==> src/rtl/fetch_unit_if.sv <==
// Fetch-unit bus bundle: instruction-memory request/response channel,
// redirect from PC/branch logic, and the valid/ready channel towards decode.
interface fetch_unit_if;
    logic        imem_req_valid;
    logic [31:0] imem_req_addr;
    logic        imem_req_ready;
    logic        imem_rsp_valid;
    logic [31:0] imem_rsp_data;
    logic        redirect_valid;
    logic [31:0] redirect_pc;
    logic        instr_valid;
    logic [31:0] instr_data;
    logic [31:0] instr_pc;
    logic        instr_ready;

    // fetch unit side
    modport master (
        output imem_req_valid, imem_req_addr, instr_valid, instr_data, instr_pc,
        input  imem_req_ready, imem_rsp_valid, imem_rsp_data,
        input  redirect_valid, redirect_pc, instr_ready
    );

    // memory / branch logic / decode side
    modport slave (
        input  imem_req_valid, imem_req_addr, instr_valid, instr_data, instr_pc,
        output imem_req_ready, imem_rsp_valid, imem_rsp_data,
        output redirect_valid, redirect_pc, instr_ready
    );
endinterface

==> src/rtl/fetch_unit.sv <==
// Instruction fetch stage: in-order word fetch with a prefetch queue of
// {pc, instr}, credit-based issue so the queue can never overflow, and
// redirect handling that flushes the queue and drops stale in-flight responses.
module fetch_unit #(
    parameter int          QDEPTH   = 4,
    parameter logic [31:0] RESET_PC = 32'h0
) (
    input  logic         clk,
    input  logic         rst,
    fetch_unit_if.master bus
);
    localparam int AW = $clog2(QDEPTH);
    localparam int CW = AW + 1;
    localparam logic [CW+1:0] DEPTH_W = (CW+2)'(QDEPTH);

    logic [31:0]   fetch_pc;
    logic [31:0]   q_pc    [QDEPTH];
    logic [31:0]   q_instr [QDEPTH];
    logic [31:0]   pc_fifo [QDEPTH];
    logic [AW-1:0] wr_ptr, rd_ptr, pf_wr, pf_rd;
    logic [CW-1:0] count, live, stale;
    logic [CW+1:0] used;
    logic          req_valid, head_valid;
    logic          accept, pop, rsp_drop, rsp_keep;
    logic          unused_redirect_lsbs;

    // Every outstanding request, kept or stale, holds a credit so that a
    // live response always finds a free queue slot.
    assign used       = {2'b00, count} + {2'b00, live} + {2'b00, stale};
    assign req_valid  = !rst && (used < DEPTH_W);
    assign head_valid = (count != '0);

    assign accept   = req_valid && bus.imem_req_ready;
    assign pop      = head_valid && bus.instr_ready;
    assign rsp_drop = bus.imem_rsp_valid && (stale != '0);
    assign rsp_keep = bus.imem_rsp_valid && (stale == '0) && (live != '0);

    assign bus.imem_req_valid = req_valid;
    assign bus.imem_req_addr  = fetch_pc;
    assign bus.instr_valid    = head_valid;
    assign bus.instr_data     = q_instr[rd_ptr];
    assign bus.instr_pc       = q_pc[rd_ptr];

    // Low address bits of a redirect target are forced to zero.
    assign unused_redirect_lsbs = ^bus.redirect_pc[1:0];

    // Issue, response capture, dequeue and redirect flush.
    always_ff @(posedge clk) begin
        if (rst) begin
            fetch_pc <= RESET_PC;
            wr_ptr   <= '0;
            rd_ptr   <= '0;
            pf_wr    <= '0;
            pf_rd    <= '0;
            count    <= '0;
            live     <= '0;
            stale    <= '0;
            for (int i = 0; i < QDEPTH; i++) begin
                q_pc[i]    <= '0;
                q_instr[i] <= '0;
            end
        end else begin
            if (accept) begin
                pc_fifo[pf_wr] <= fetch_pc;
                pf_wr          <= pf_wr + AW'(1);
                fetch_pc       <= fetch_pc + 32'd4;
            end
            if (pop)
                rd_ptr <= rd_ptr + AW'(1);
            if (bus.redirect_valid) begin
                // Everything still in flight, including a request accepted
                // this cycle, becomes stale; a response this cycle is retired.
                fetch_pc <= {bus.redirect_pc[31:2], 2'b00};
                wr_ptr   <= '0;
                rd_ptr   <= '0;
                pf_wr    <= '0;
                pf_rd    <= '0;
                count    <= '0;
                live     <= '0;
                stale    <= stale + live + CW'(accept) - CW'(rsp_drop | rsp_keep);
            end else begin
                if (rsp_keep) begin
                    q_pc[wr_ptr]    <= pc_fifo[pf_rd];
                    q_instr[wr_ptr] <= bus.imem_rsp_data;
                    wr_ptr          <= wr_ptr + AW'(1);
                    pf_rd           <= pf_rd + AW'(1);
                end
                count <= count + CW'(rsp_keep) - CW'(pop);
                live  <= live + CW'(accept) - CW'(rsp_keep);
                stale <= stale - CW'(rsp_drop);
            end
        end
    end

    // A response with nothing outstanding is a memory protocol violation.
    always_ff @(posedge clk) begin
        if (!rst && bus.imem_rsp_valid)
            assert (live != '0 || stale != '0);
    end
endmodule

==> src/flat_wrapper.sv <==
// flat-port wrapper written by rule: the top's interface ports become plain ports
module fetch_unit_flat 
#(
    parameter int          QDEPTH   = 4,
    parameter logic [31:0] RESET_PC = 32'h0
)
  (clk, rst, bus_imem_req_valid, bus_imem_req_addr, bus_instr_valid, bus_instr_data, bus_instr_pc, bus_imem_req_ready, bus_imem_rsp_valid, bus_imem_rsp_data, bus_redirect_valid, bus_redirect_pc, bus_instr_ready);
  fetch_unit_if bus_i ();
  input  logic clk;
  input  logic rst;
  output wire logic [$bits(bus_i.imem_req_valid)-1:0] bus_imem_req_valid;
  output wire logic [$bits(bus_i.imem_req_addr)-1:0] bus_imem_req_addr;
  output wire logic [$bits(bus_i.instr_valid)-1:0] bus_instr_valid;
  output wire logic [$bits(bus_i.instr_data)-1:0] bus_instr_data;
  output wire logic [$bits(bus_i.instr_pc)-1:0] bus_instr_pc;
  input wire logic [$bits(bus_i.imem_req_ready)-1:0] bus_imem_req_ready;
  input wire logic [$bits(bus_i.imem_rsp_valid)-1:0] bus_imem_rsp_valid;
  input wire logic [$bits(bus_i.imem_rsp_data)-1:0] bus_imem_rsp_data;
  input wire logic [$bits(bus_i.redirect_valid)-1:0] bus_redirect_valid;
  input wire logic [$bits(bus_i.redirect_pc)-1:0] bus_redirect_pc;
  input wire logic [$bits(bus_i.instr_ready)-1:0] bus_instr_ready;
  assign bus_imem_req_valid = bus_i.imem_req_valid;
  assign bus_imem_req_addr = bus_i.imem_req_addr;
  assign bus_instr_valid = bus_i.instr_valid;
  assign bus_instr_data = bus_i.instr_data;
  assign bus_instr_pc = bus_i.instr_pc;
  assign bus_i.imem_req_ready = bus_imem_req_ready;
  assign bus_i.imem_rsp_valid = bus_imem_rsp_valid;
  assign bus_i.imem_rsp_data = bus_imem_rsp_data;
  assign bus_i.redirect_valid = bus_redirect_valid;
  assign bus_i.redirect_pc = bus_redirect_pc;
  assign bus_i.instr_ready = bus_instr_ready;
  fetch_unit #(.QDEPTH(QDEPTH), .RESET_PC(RESET_PC)) u_core (.clk(clk), .rst(rst), .bus(bus_i));
endmodule
==> config.mk <==
export PLATFORM = asap7
export DESIGN_NAME = fetch_unit_flat
export DESIGN_NICKNAME = d
export VERILOG_FILES = /design/src/rtl/fetch_unit_if.sv /design/src/rtl/fetch_unit.sv /design/src/flat_wrapper.sv
export SDC_FILE = /design/constraint.sdc
export NUM_CORES = 1
export LEC_CHECK = 0
export BUFFER_PORTS_ARGS = -buffer_cell BUFx2_ASAP7_75t_R
export CAP_MARGIN = 20
export CELL_PAD_IN_SITES_DETAIL_PLACEMENT = 1
export CELL_PAD_IN_SITES_GLOBAL_PLACEMENT = 1
export CORE_AREA = 1 1 33.3 20.7
export CORNER = BC
export CTS_CLUSTER_DIAMETER = 25
export CTS_CLUSTER_SIZE = 30
export DETAILED_ROUTE_END_ITERATION = 8
export DIE_AREA = 0 0 34.3 21.7
export PLACE_DENSITY_LB_ADDON = 0.1
export SYNTH_ARGS = -nofsm -noshare
export SYNTH_HDL_FRONTEND = slang
export SYNTH_SLANG_ARGS = --single-unit
export TNS_END_PERCENT = 30
==> constraint.sdc <==
# times in ps, capacitances in fF
create_clock -name clk -period 420 [get_ports clk]
set_input_delay 105 -clock clk [delete_from_list [all_inputs] [get_ports clk]]
set_output_delay 105 -clock clk [all_outputs]
set_load 1 [all_outputs]
# [Word-level counts from Yosys, hierarchy flattened]
# Memories as Yosys holds them, arrays and structs flattened. A register that Yosys moved wholly into a read port is not among the register bits.
# Index checks and enable logic that the tools add are counted.
[classes] muxes=24 n_bitwise=1 n_reduce_logical=15 magnitude_cmp=1 addsub=15
[op_table] cell="2-to-1 mux 32 bit" n=4
[op_table] cell="OR reduction 32 bit" n=2
[op_table] cell="adder 32 x 3 -> 32 bit, second input constant" n=1
[op_table] cell="2-to-1 mux 2 bit" n=8
[op_table] cell="2-to-1 mux 1 bit" n=11
[op_table] cell="adder 3 x 1 -> 3 bit" n=3
[op_table] cell="nonzero test 3 bit" n=3
[op_table] cell="subtractor 3 x 1 -> 3 bit" n=3
[op_table] cell="adder 2 x 1 -> 2 bit, second input constant" n=4
[op_table] cell="logical AND 1 bit" n=6
[op_table] cell="adder 5 x 3 -> 5 bit" n=1
[op_table] cell="less-than comparator 5 x 3 -> 1 bit, second input constant" n=1
[op_table] cell="adder 3 x 3 -> 4 bit" n=1
[op_table] cell="adder 3 bit" n=1
[op_table] cell="logical NOT 3 bit" n=1
[op_table] cell="2-to-1 mux 3 bit" n=1
[op_table] cell="subtractor 3 bit" n=1
[op_table] cell="nonzero test 2 bit" n=1
[op_table] cell="OR reduction 2 bit" n=1
[op_table] cell="logical NOT 1 bit" n=1
[op_table] cell="OR 1 bit" n=1
[word_totals] reg_bits=49 out_inout_bits=98 in_bits=70 word_cells=68 n_memories=3 ram_bits=384
[memory_table] memory="u_core.pc_fifo" words=4 width=32 read_ports=1 rd_clocked_by_memory_dff=1 wr=1 line="fetch_unit.sv:19" source="logic [31:0] pc_fifo [QDEPTH];"
[memory_table] memory="u_core.q_instr" words=4 width=32 read_ports=1 rd_clocked_by_memory_dff=1 wr=4 line="fetch_unit.sv:18" source="logic [31:0] q_instr [QDEPTH];"
[memory_table] memory="u_core.q_pc" words=4 width=32 read_ports=1 rd_clocked_by_memory_dff=1 wr=4 line="fetch_unit.sv:17" source="logic [31:0] q_pc [QDEPTH];"

# [Logic depth before layout (Yosys ltp)]
# Gate-level depths: netlist of run 1.
[logic_depth] depth_word=9 ltp_mapped=15 depth_no_buf=12

# [Worst setup path before layout of run 1]
# Ideal clock, no wire load.
[synth_path] path_kind="input -> register" start="in rst" end="reg u_core.stale[2]" stages=14 path_buffers=2 arrival_ps=374.3 required_ps=406.0 slack_ps=31.7 setup_ps=14.0 path_cell_list="BUFx2 INVx1 AND5x2 NAND3x2 INVx1 BUFx2 FAx1 INVx1 FAx1 XNOR2x2 XNOR2x2 AND2x2 OR3x1 AOI21x1"
[synth_between] elab_chain_len=6
[synth_rtl] element="start, declared" line="flat_wrapper.sv:10" source="input logic rst;"
[synth_rtl] element="logical NOT 1 bit" line="fetch_unit.sv:30" source="assign req_valid = !rst && (used < DEPTH_W);"
[synth_rtl] element="logical AND 1 bit" line="fetch_unit.sv:30"
[synth_rtl] element="logical AND 1 bit" line="fetch_unit.sv:33" source="assign accept = req_valid && bus.imem_req_ready;"
[synth_rtl] element="net u_core.accept" line="fetch_unit.sv:24" source="logic accept, pop, rsp_drop, rsp_keep;"
[synth_rtl] element="adder 3 x 1 -> 3 bit" line="fetch_unit.sv:80" source="stale <= stale + live + CW'(accept) - CW'(rsp_drop | rsp_keep);"
[synth_rtl] element="subtractor 3 bit" line="fetch_unit.sv:80"
[synth_rtl] element="2-to-1 mux 3 bit" line="fetch_unit.sv:70" source="if (bus.redirect_valid) begin"
[synth_rtl] element="end signal, assigned" line="fetch_unit.sv:80"
[synth_rtl] element="end signal, assigned" line="fetch_unit.sv:90" source="stale <= stale - CW'(rsp_drop);"
[synth_rtl] element="end, declared" line="fetch_unit.sv:21" source="logic [CW-1:0] count, live, stale;"
# The timed path passes the listed nets, and every way through them passes these cells.
# A chain may end at the register's enable or synchronous reset.

==> results.cfg, run 1 <==
[placed_design]
gp_congestion = 0.551
placement.io_buffers = 161
dp_hpwl_um = 4590
dpl_cell_area_um2 = 304

[clock_tree]
cts.repair.resized = 0
clkSlewWorstSetupHoldPaths_ps = 17
tritoncts_num_sinks = 419
worstSkewPairLatency_ps = 71
clock-root-buffer = BUFx8_ASAP7_75t_R
cts_post_setup_buffers_inserted = 0
h_tree_levels = 1
cts_tree = done
cts_buffer_depth = 3
cts_inserted_buffers = 17
cts_hold_buf = 0

[setup_path]
timing.critical_path.arrival_ps = 301
cpMaxStageDelayCell = DFFHQNx3_ASAP7_75t_R
timing.critical_path.required_ps = 315
startpoint_type_of_the_worst_setup_path = register
worstRegToRegCells = 12
crit_buf_inv = 2
cp_top_family = compound AO/OA/AOI/OAI gates
cp_slowest_stage_delay_ps = 64
critical_path.reg2reg.endpoint = u_core.stale[2]$_SDFF_PP0_
endpoint_kind = output pin
critical_path.max_fanout = 67
setup.worst_path.class = reg2out
worstPathCellList = BUFx6f > OA211x2 > AO21x1 > BUFx2
crit-reg2reg-launch = u_core.live[0]$_SDFF_PP0_
r2r_slack_ps = 90

[timing]
setup_total_negative_slack_ps = 0
layout_worst_path_cycle_share = 0.967
whs_ps = 37.4
hold_viol = 0
slew-limit-headroom = 0.0335
maxClockFrequency_mhz = 2460
rsz0062_at_grt = no
post-route-min-period_ps = 406
maxSlewViolCount = 0
worst_slew_pin_slew_ps = 309
setup-violations-final = 0
worst_case_clock_skew_ps = 9.56

[global_routing]
grtUsageTotal = 0.115
grt_max_degree = 97
first_pass_grt_wire_length_um = 11100
grt_pass1_vias = 20000
grt.overflow.total = 0

[cells_and_area]
drive_gt1_frac = 0.303
layout_commonest_cell = DFFHQNx1_ASAP7_75t_R
most-common-layout-cells = 417 x DFFHQNx1_ASAP7_75t_R, 256 x AO21x1_ASAP7_75t_R, 255 x OA21x2_ASAP7_75t_R
antenna-diode-count = 0
num-nets-final = 2426
post-route-cell-area_um2 = 309
syn_to_final_growth_pct = 3.65

[detailed_routing]
route.detailed.vias_per_inst = 8.39
m3_wirelength_from_detailed_routing_um = 3420
route.detailed.wl_per_inst_um = 2.88
m2Wirelength_um = 3120
top_layer = M5
wl_um = 7300
drc_violations = 0
drt_first_iter_violations = 552
num_vias = 21300
detail_route.first_pass.iterations = 4
route.antenna.remaining_nets = 0
m4_wirelength_um = 630

[yosys]
yosys_most_used_dff = DFFHQNx1_ASAP7_75t_R
yosysWarningCount = 1
syn-cell-area_um2 = 298
synth_unique_cells = 40
async_reset_ff_frac = 0
synth.ff_latch_count = 419
syn_inst = 2354
ys_seq_area_frac = 0.410
avgSynthCellArea_um2 = 0.127

[status]
status = finished, final reports clean

[die]
die_width_um = 34.3
dieHeight_um = 21.7
initial_utilization = 0.476
number_of_cell_rows = 72
boundaryPins = 168
die_area_um2 = 744
core_area_um2 = 627

[hold_path]
hp-class = reg2reg
hold_path.startpoint = u_core.pc_fifo[2][11]$_DFFE_PP_
timing.hold.worst_path_depth = 1
holdPathEnd = u_core.pc_fifo[2][11]$_DFFE_PP_

[pwr]
power_density_mw_per_mm2 = 10100
leakagePower_nw = 213
worst_case_vdd_ir_drop_mv = 5.04

[run]
max_cap_violations = 0
worst register-to-register path: stages (launching register included):
cell                  delay (ps)
DFFHQNx1_ASAP7_75t_R          59
MAJx2_ASAP7_75t_R             33
AO21x1_ASAP7_75t_R            39
NAND3x2_ASAP7_75t_R           24
INVx1_ASAP7_75t_R             15
FAx1_ASAP7_75t_R              18
INVx1_ASAP7_75t_R             14
FAx1_ASAP7_75t_R              21
XNOR2x2_ASAP7_75t_R           25
XNOR2x2_ASAP7_75t_R           24
AND2x2_ASAP7_75t_R            15
OR3x1_ASAP7_75t_R             23
AOI21x1_ASAP7_75t_R            9
stage by stage:
step           worst slack [ps]  total power [mW]   util  instances
2_1_floorplan              31.7              2.24      -       2357
3_3_place_gp               64.0              2.33  0.485       2514
3_5_place_dp               65.1              2.34  0.485       2514
4_1_cts                    40.6              3.14  0.493       2537
5_1_grt                    16.7              3.20  0.493       2537
6_report                   13.7              3.13  0.493       2537
flip-flops by register name (all words and copies together), names as in the netlist, named ones only:
| signal | count |
|---|---|
| u_core.live | 3 |
| u_core.pf_rd | 2 |
| u_core.q_pc | 120 |
| u_core.stale | 3 |
| u_core.pc_fifo | 120 |
| u_core.bus.imem_req_addr | 30 |
| u_core.count | 3 |
| u_core.pf_wr | 2 |
| u_core.wr_ptr | 2 |
| u_core.rd_ptr | 2 |
| u_core.q_instr | 128 |
routing by layer:
layer | GRT usage | vias up
M4 | 0.0286 | 150
M3 | 0.227 | 1094
M6 | 0 | 0
M1 | - | 7963
M5 | 0.0127 | 0
M7 | 0 | -
M2 | 0.289 | 12100
power by group:
part           switching [mW]  total, mW  internal (mW)  leakage [nW]
Combinational           0.251      0.481          0.230           141
Clock                   0.489      0.847          0.358          5.28
Sequential              0.100       1.80           1.70          66.9
Total                   0.841       3.13           2.29           213
cell type report:
class | instances | area [um^2]
flip-flops and latches | 419 | 122
tie cells | 4 | 0.175
repair buffers | 218 | 17.9
multi-input cells | 1455 | 148
well taps | 181 | 5.28
clock buffers | 23 | 5.45
inverters | 237 | 10.4
fillers | 4082 | 318
cells in the mapped netlist (4+ instances only):
cell	number	area, um^2
AO32x1_ASAP7_75t_R	75	8.75
OR5x1_ASAP7_75t_R	4	0.467
FAx1_ASAP7_75t_R	4	0.816
OR4x1_ASAP7_75t_R	16	1.63
OAI21x1_ASAP7_75t_R	130	15.2
AO221x1_ASAP7_75t_R	7	1.02
OA21x2_ASAP7_75t_R	255	26.0
OA211x2_ASAP7_75t_R	95	11.1
AND5x1_ASAP7_75t_R	15	1.75
NAND2x1_ASAP7_75t_R	166	14.5
AND3x1_ASAP7_75t_R	80	7.00
AND2x2_ASAP7_75t_R	82	7.17
AOI21x1_ASAP7_75t_R	68	7.93
NOR3x1_ASAP7_75t_R	4	0.642
AO22x1_ASAP7_75t_R	8	1.05
INVx1_ASAP7_75t_R	237	10.4
DFFHQNx1_ASAP7_75t_R	419	122
OR2x2_ASAP7_75t_R	9	0.787
BUFx3_ASAP7_75t_R	22	1.92
NAND3x1_ASAP7_75t_R	4	0.642
BUFx6f_ASAP7_75t_R	5	0.729
XNOR2x2_ASAP7_75t_R	14	2.25
OR3x1_ASAP7_75t_R	26	2.27
AO21x1_ASAP7_75t_R	256	22.4
AOI211x1_ASAP7_75t_R	4	0.700
BUFx2_ASAP7_75t_R	214	15.6
AOI22x1_ASAP7_75t_R	4	0.583
NOR2x1_ASAP7_75t_R	114	9.97
cell families (layout without fill, tap and decap cells):
| family | after synthesis | in the layout | synth area share |
|---|---|---|---|
| compound gates | 905 | 905 | 0.320 |
| xor+xnor | 17 | 17 | 0.00929 |
| fa+ha+maj | 6 | 6 | 0.00362 |
| buf+inv | 479 | 478 | 0.0964 |
| flops | 419 | 419 | 0.410 |
| other cells | 1 | 4 | 0.000147 |
| simple gates | 527 | 527 | 0.161 |
worst max path at each step:
stage                                       endpoint  slack [ps]  cells past startpoint
after floorplan           u_core.stale[2]$_SDFF_PP0_          32                     14
after global placement    u_core.stale[2]$_SDFF_PP0_          64                     12
after detailed placement  u_core.stale[2]$_SDFF_PP0_          65                     12
after CTS                         bus_instr_data[26]          41                      4
after global routing              bus_instr_data[26]          17                      4
final                             bus_instr_data[26]          14                      4
Note: power is estimated with default switching activity, not from simulation.
==> inputs of run 2 (changes only) <==
--- a/config.mk
+++ b/config.mk
@@ -9,12 +9,12 @@
 export CAP_MARGIN = 20
 export CELL_PAD_IN_SITES_DETAIL_PLACEMENT = 1
 export CELL_PAD_IN_SITES_GLOBAL_PLACEMENT = 1
-export CORE_AREA = 1 1 33.3 20.7
+export CORE_AREA = 2 2 34.3 21.7
 export CORNER = BC
 export CTS_CLUSTER_DIAMETER = 25
-export CTS_CLUSTER_SIZE = 30
+export CTS_CLUSTER_SIZE = 12
 export DETAILED_ROUTE_END_ITERATION = 8
-export DIE_AREA = 0 0 34.3 21.7
+export DIE_AREA = 0 0 36.3 23.7
 export PLACE_DENSITY_LB_ADDON = 0.1
 export SYNTH_ARGS = -nofsm -noshare
 export SYNTH_HDL_FRONTEND = slang
==> run 2 against run 1 <==
Net effect: count of clock-buffer cells in the layout up 26; global-route usage down 1.1 points; flip-flop and latch count unchanged; total power up 20%; utilization up 1.4 points; die area up 16%; design area up 2.8%; worst setup slack better by 9.2 ps; clock skew down 2.9 ps; combinational power about the same; final cell count up 1.4%; sequential power about the same.
==> results.cfg, run 2 (same netlist as run 1, synthesis figures left out) <==
[status]
status = finished, final reports clean

[clock_tree]
clock-root-buffer = BUFx8_ASAP7_75t_R
tritoncts_num_sinks = 419
cts_hold_buf = 0
cts_inserted_buffers = 40
h_tree_levels = 2
cts.repair.resized = 0
clkSlewWorstSetupHoldPaths_ps = 9
cts_post_setup_buffers_inserted = 0
cts_tree = done
cts_buffer_depth = 3
worstSkewPairLatency_ps = 72

[setup_path]
cpMaxStageDelayCell = DFFHQNx3_ASAP7_75t_R
cp_top_family = flip-flops
worstPathCellList = BUFx24 > OA211x2 > AO21x1 > BUFx2
timing.critical_path.required_ps = 315
startpoint_type_of_the_worst_setup_path = register
endpoint_kind = output pin
setup.worst_path.class = reg2out
timing.critical_path.arrival_ps = 292
cp_slowest_stage_delay_ps = 68
critical_path.max_fanout = 76
crit_buf_inv = 2

[detailed_routing]
drc_violations = 0
route.antenna.remaining_nets = 0
m4_wirelength_um = 705
route.detailed.wl_per_inst_um = 2.94
detail_route.first_pass.iterations = 4
m2Wirelength_um = 3200
drt_first_iter_violations = 556
m3_wirelength_from_detailed_routing_um = 3460
route.detailed.vias_per_inst = 8.33
wl_um = 7560
num_vias = 21400

[timing]
slew-limit-headroom = 0.292
worst_slew_pin_slew_ps = 227
setup-violations-final = 0
maxClockFrequency_mhz = 2520
setup_total_negative_slack_ps = 0
worst_case_clock_skew_ps = 6.69
layout_worst_path_cycle_share = 0.945
post-route-min-period_ps = 397
maxSlewViolCount = 0
hold_viol = 0
rsz0062_at_grt = no

[cells_and_area]
syn_to_final_growth_pct = 6.57
largest_register_ff_count = 128
reg_top3 = u_core.q_instr: 128 flops, u_core.pc_fifo: 120 flops, u_core.q_pc: 120 flops
most-common-layout-cells = 417 x DFFHQNx1_ASAP7_75t_R, 256 x AO21x1_ASAP7_75t_R, 255 x OA21x2_ASAP7_75t_R
utilization = 0.507
post-route-cell-area_um2 = 318
layout_commonest_cell = DFFHQNx1_ASAP7_75t_R
post_route_non_filler_standard_cell_count = 2573
drive_gt1_frac = 0.314
num-fill-cells = 4136
antenna-diode-count = 0
top_register = u_core.q_instr
num-nets-final = 2459

[global_routing]
grt_max_degree = 97
grtUsageTotal = 0.103
grt_pass1_vias = 20000
first_pass_grt_wire_length_um = 11400
grt.overflow.total = 0

[die]
die_width_um = 36.3
die_area_um2 = 860
number_of_cell_rows = 72
initial_utilization = 0.476
dieHeight_um = 23.7
boundaryPins = 168
core_area_um2 = 627

[placed_design]
gp_congestion = 0.550
dpl_cell_area_um2 = 305
dp_hpwl_um = 4990
placement.io_buffers = 161
dpl.cell_count = 2524

[pwr]
power_density_mw_per_mm2 = 11800
worst_case_vdd_ir_drop_mv = 4.51
leakagePower_nw = 223

[hold_path]
hp-class = reg2reg

[run]
max_cap_violations = 0
[run 2: changes by cell type in the layout (fill, tap and decap cells not counted), sizes merged]
cell	previous run	this run
BUF	241	277
[run 2: stage by stage]
stage | hold slack (ps) | setup WS [ps] | power [mW]
after global routing | 38.4 | 15.9 | 3.84
after global placement | 37.2 | 47.8 | 2.33
after detailed placement | 37.6 | 48.1 | 2.34
final | 37.6 | 22.9 | 3.74
after floorplan | 36.5 | 31.7 | 2.24
after CTS | 37.8 | 40.2 | 3.76
[run 2: path summary, 6_finish.rpt]
path                            slack, ps                        endpoint                           start  depth (start not counted)
worst min register to register         38  u_core.pc_fifo[1][4]$_DFFE_PP_  u_core.pc_fifo[1][4]$_DFFE_PP_                          1
worst max-delay path                   23              bus_instr_data[30]                        register                          4
worst max register to register         87      u_core.stale[2]$_SDFF_PP0_       u_core.live[1]$_SDFF_PP0_                         12
worst min-delay path                   38  u_core.pc_fifo[1][4]$_DFFE_PP_  u_core.pc_fifo[1][4]$_DFFE_PP_                          1
[run 2: layout make-up]
| class | instances | area, um^2 | share of cell area |
|---|---|---|---|
| repair buffers | 228 | 19.1 | 0.0600 |
| multi-input cells | 1455 | 148 | 0.465 |
| well taps | 181 | 5.28 | 0.0166 |
| clock buffers | 49 | 13.0 | 0.0409 |
| inverters | 237 | 10.4 | 0.0327 |
| tie cells | 4 | 0.175 | 0.000550 |
| flip-flops and latches | 419 | 122 | 0.385 |
[run 2: metal layers]
| metal | vias to the layer above | track usage | share of wire |
|---|---|---|---|
| M1 | 8032 | - | - |
| M2 | 12100 | 0.255 | 0.42 |
| M3 | 1113 | 0.200 | 0.46 |
| M4 | 198 | 0.0300 | 0.093 |
| M5 | 0 | 0.0183 | 0.026 |
| M6 | 0 | 0 | 0 |
| M7 | - | 0 | 0 |
[run 2: report_power, final]
part / leakage, nW / internal, mW / switching (mW)
Combinational: 143 / 0.229 / 0.253
Clock: 12.9 / 0.856 / 0.587
Sequential: 66.9 / 1.72 / 0.101
==> inputs of run 3 (changes only) <==
--- a/config.mk
+++ b/config.mk
@@ -9,13 +9,13 @@
 export CAP_MARGIN = 20
 export CELL_PAD_IN_SITES_DETAIL_PLACEMENT = 1
 export CELL_PAD_IN_SITES_GLOBAL_PLACEMENT = 1
-export CORE_AREA = 2 2 34.3 21.7
+export CORE_AREA = 1 1 33.3 20.7
 export CORNER = BC
 export CTS_CLUSTER_DIAMETER = 25
 export CTS_CLUSTER_SIZE = 12
 export DETAILED_ROUTE_END_ITERATION = 8
-export DIE_AREA = 0 0 36.3 23.7
-export PLACE_DENSITY_LB_ADDON = 0.1
+export DIE_AREA = 0 0 34.3 21.7
+export PLACE_DENSITY_LB_ADDON = 0.2
 export SYNTH_ARGS = -nofsm -noshare
 export SYNTH_HDL_FRONTEND = slang
 export SYNTH_SLANG_ARGS = --single-unit
==> run 3 against run 2 <==
Net effect: count of clock-buffer cells in the layout rose by 6; design area barely moved; non-clock buffer count fell by 9; final cell count barely moved; utilization barely moved; critical path type unchanged; largest power group unchanged.
==> results.cfg, run 3 (same netlist as run 1, synthesis figures left out) <==
[status]
status = finished, final reports clean

[detailed_routing]
m3_wirelength_from_detailed_routing_um = 3400
m2Wirelength_um = 3110
route.detailed.vias_per_inst = 8.37
route.antenna.remaining_nets = 0
drc_violations = 0
detail_route.first_pass.iterations = 4
num_vias = 21500
m4_wirelength_um = 615
wl_um = 7300
top_layer = M5
route.detailed.wl_per_inst_um = 2.84
drt_first_iter_violations = 483

[pwr]
power_density_mw_per_mm2 = 11900
worst_case_vdd_ir_drop_mv = 4.87
leakagePower_nw = 221

[cells_and_area]
syn_to_final_growth_pct = 6.47
most-common-layout-cells = 417 x DFFHQNx1_ASAP7_75t_R, 256 x AO21x1_ASAP7_75t_R, 255 x OA21x2_ASAP7_75t_R
antenna-diode-count = 0
layout_commonest_cell = DFFHQNx1_ASAP7_75t_R
num-nets-final = 2450
drive_gt1_frac = 0.313
reg_top3 = u_core.q_instr: 128 flops, u_core.pc_fifo: 120 flops, u_core.q_pc: 120 flops
top_register = u_core.q_instr
largest_register_ff_count = 128
post_route_non_filler_standard_cell_count = 2572

[die]
die_width_um = 34.3
boundaryPins = 168
core_area_um2 = 627
number_of_cell_rows = 72
die_area_um2 = 744
initial_utilization = 0.476
dieHeight_um = 21.7

[global_routing]
grt_max_degree = 97
grt_pass1_vias = 20200
first_pass_grt_wire_length_um = 11100
grtUsageTotal = 0.115
grt.overflow.total = 0

[timing]
setup-violations-final = 0
layout_worst_path_cycle_share = 0.940
slew-limit-headroom = 0.302
rsz0062_at_grt = no
worst_slew_pin_slew_ps = 223
maxSlewViolCount = 0
post-route-min-period_ps = 395
setup_total_negative_slack_ps = 0
maxClockFrequency_mhz = 2530
worst_case_clock_skew_ps = 8.72
hold_viol = 0

[run]
max_cap_violations = 0

[clock_tree]
clock-root-buffer = BUFx8_ASAP7_75t_R
cts_inserted_buffers = 40
cts_buffer_depth = 3
tritoncts_num_sinks = 419
clkSlewWorstSetupHoldPaths_ps = 9
worstSkewPairLatency_ps = 74
cts_tree = done
h_tree_levels = 2
cts_post_setup_buffers_inserted = 0
cts_hold_buf = 0
cts.repair.resized = 0

[setup_path]
critical_path.max_fanout = 56
timing.critical_path.arrival_ps = 290
setup.worst_path.class = reg2out
crit_buf_inv = 3
cpMaxStageDelayCell = OA211x2_ASAP7_75t_R
cp_top_family = buffers and inverters
timing.critical_path.required_ps = 315
worstPathCellList = INVx1 > BUFx6f > OA211x2 > AO21x1 > BUFx2
endpoint_kind = output pin
cp_slowest_stage_delay_ps = 51
startpoint_type_of_the_worst_setup_path = register

[placed_design]
placement.io_buffers = 161
dp_hpwl_um = 4640
dpl.cell_count = 2515
gp_congestion = 0.552

[hold_path]
hp-class = reg2reg
run 3: path summary, 6_finish.rpt:
path | start | end | slack (ps) | depth (start not counted)
worst max-delay path | register | bus_instr_pc[26] | 25 | 5
worst min-delay path | u_core.pc_fifo[2][14]$_DFFE_PP_ | u_core.pc_fifo[2][14]$_DFFE_PP_ | 38 | 1
worst max register to register | u_core.live[0]$_SDFF_PP0_ | u_core.stale[2]$_SDFF_PP0_ | 91 | 12
worst min register to register | u_core.pc_fifo[2][14]$_DFFE_PP_ | u_core.pc_fifo[2][14]$_DFFE_PP_ | 38 | 1
run 3: report_power, final:
group | total [mW] | leakage [nW] | internal (mW) | switching, mW
combinational | 0.484 | 140 | 0.230 | 0.254
clock | 1.49 | 13.4 | 0.883 | 0.604
sequential | 1.82 | 66.9 | 1.72 | 0.101
run 3: layout make-up:
cell class                 count  area, um^2
clock inverter                 2       0.292
timing repair buffer         219        18.1
clock buffer                  55        13.4
tie                            4       0.175
fill                        4102         309
multi-input combinational   1455         148
inverter                     237        10.4
sequential                   419         122
tap                          181        5.28
run 3: worst register-to-register path, delay by kind of cell, from the launching register on:
| kind | cells | stage delay (ps) |
|---|---|---|
| flip-flops | 1 | 57 |
| AND/OR/NAND/NOR | 3 | 62 |
| AO/OA/AOI/OAI | 2 | 48 |
| buffers and inverters | 2 | 29 |
| adder cells (fa/ha/maj) | 3 | 72 |
| XOR/XNOR | 2 | 50 |
run 3: per-layer routing:
| metal | GRT usage | vias up |
|---|---|---|
| M7 | 0 | - |
| M6 | 0 | 0 |
| M5 | 0.0184 | 0 |
| M4 | 0.0248 | 185 |
| M3 | 0.228 | 1069 |
| M2 | 0.290 | 12200 |
| M1 | - | 8022 |
run 3: through the flow:
stage                     cell area (um^2)  power [mW]  hold WS, ps   util  setup slack [ps]
after floorplan                        298        2.24         36.5      -              31.7
after global placement                 304        2.33         37.2  0.485              46.4
after detailed placement               304        2.34         37.6  0.485              45.8
after CTS                              318        3.80         37.8  0.507              34.4
after global routing                   318        3.88         38.5  0.507              13.8
final                                  318        3.79         37.6  0.507              25.2
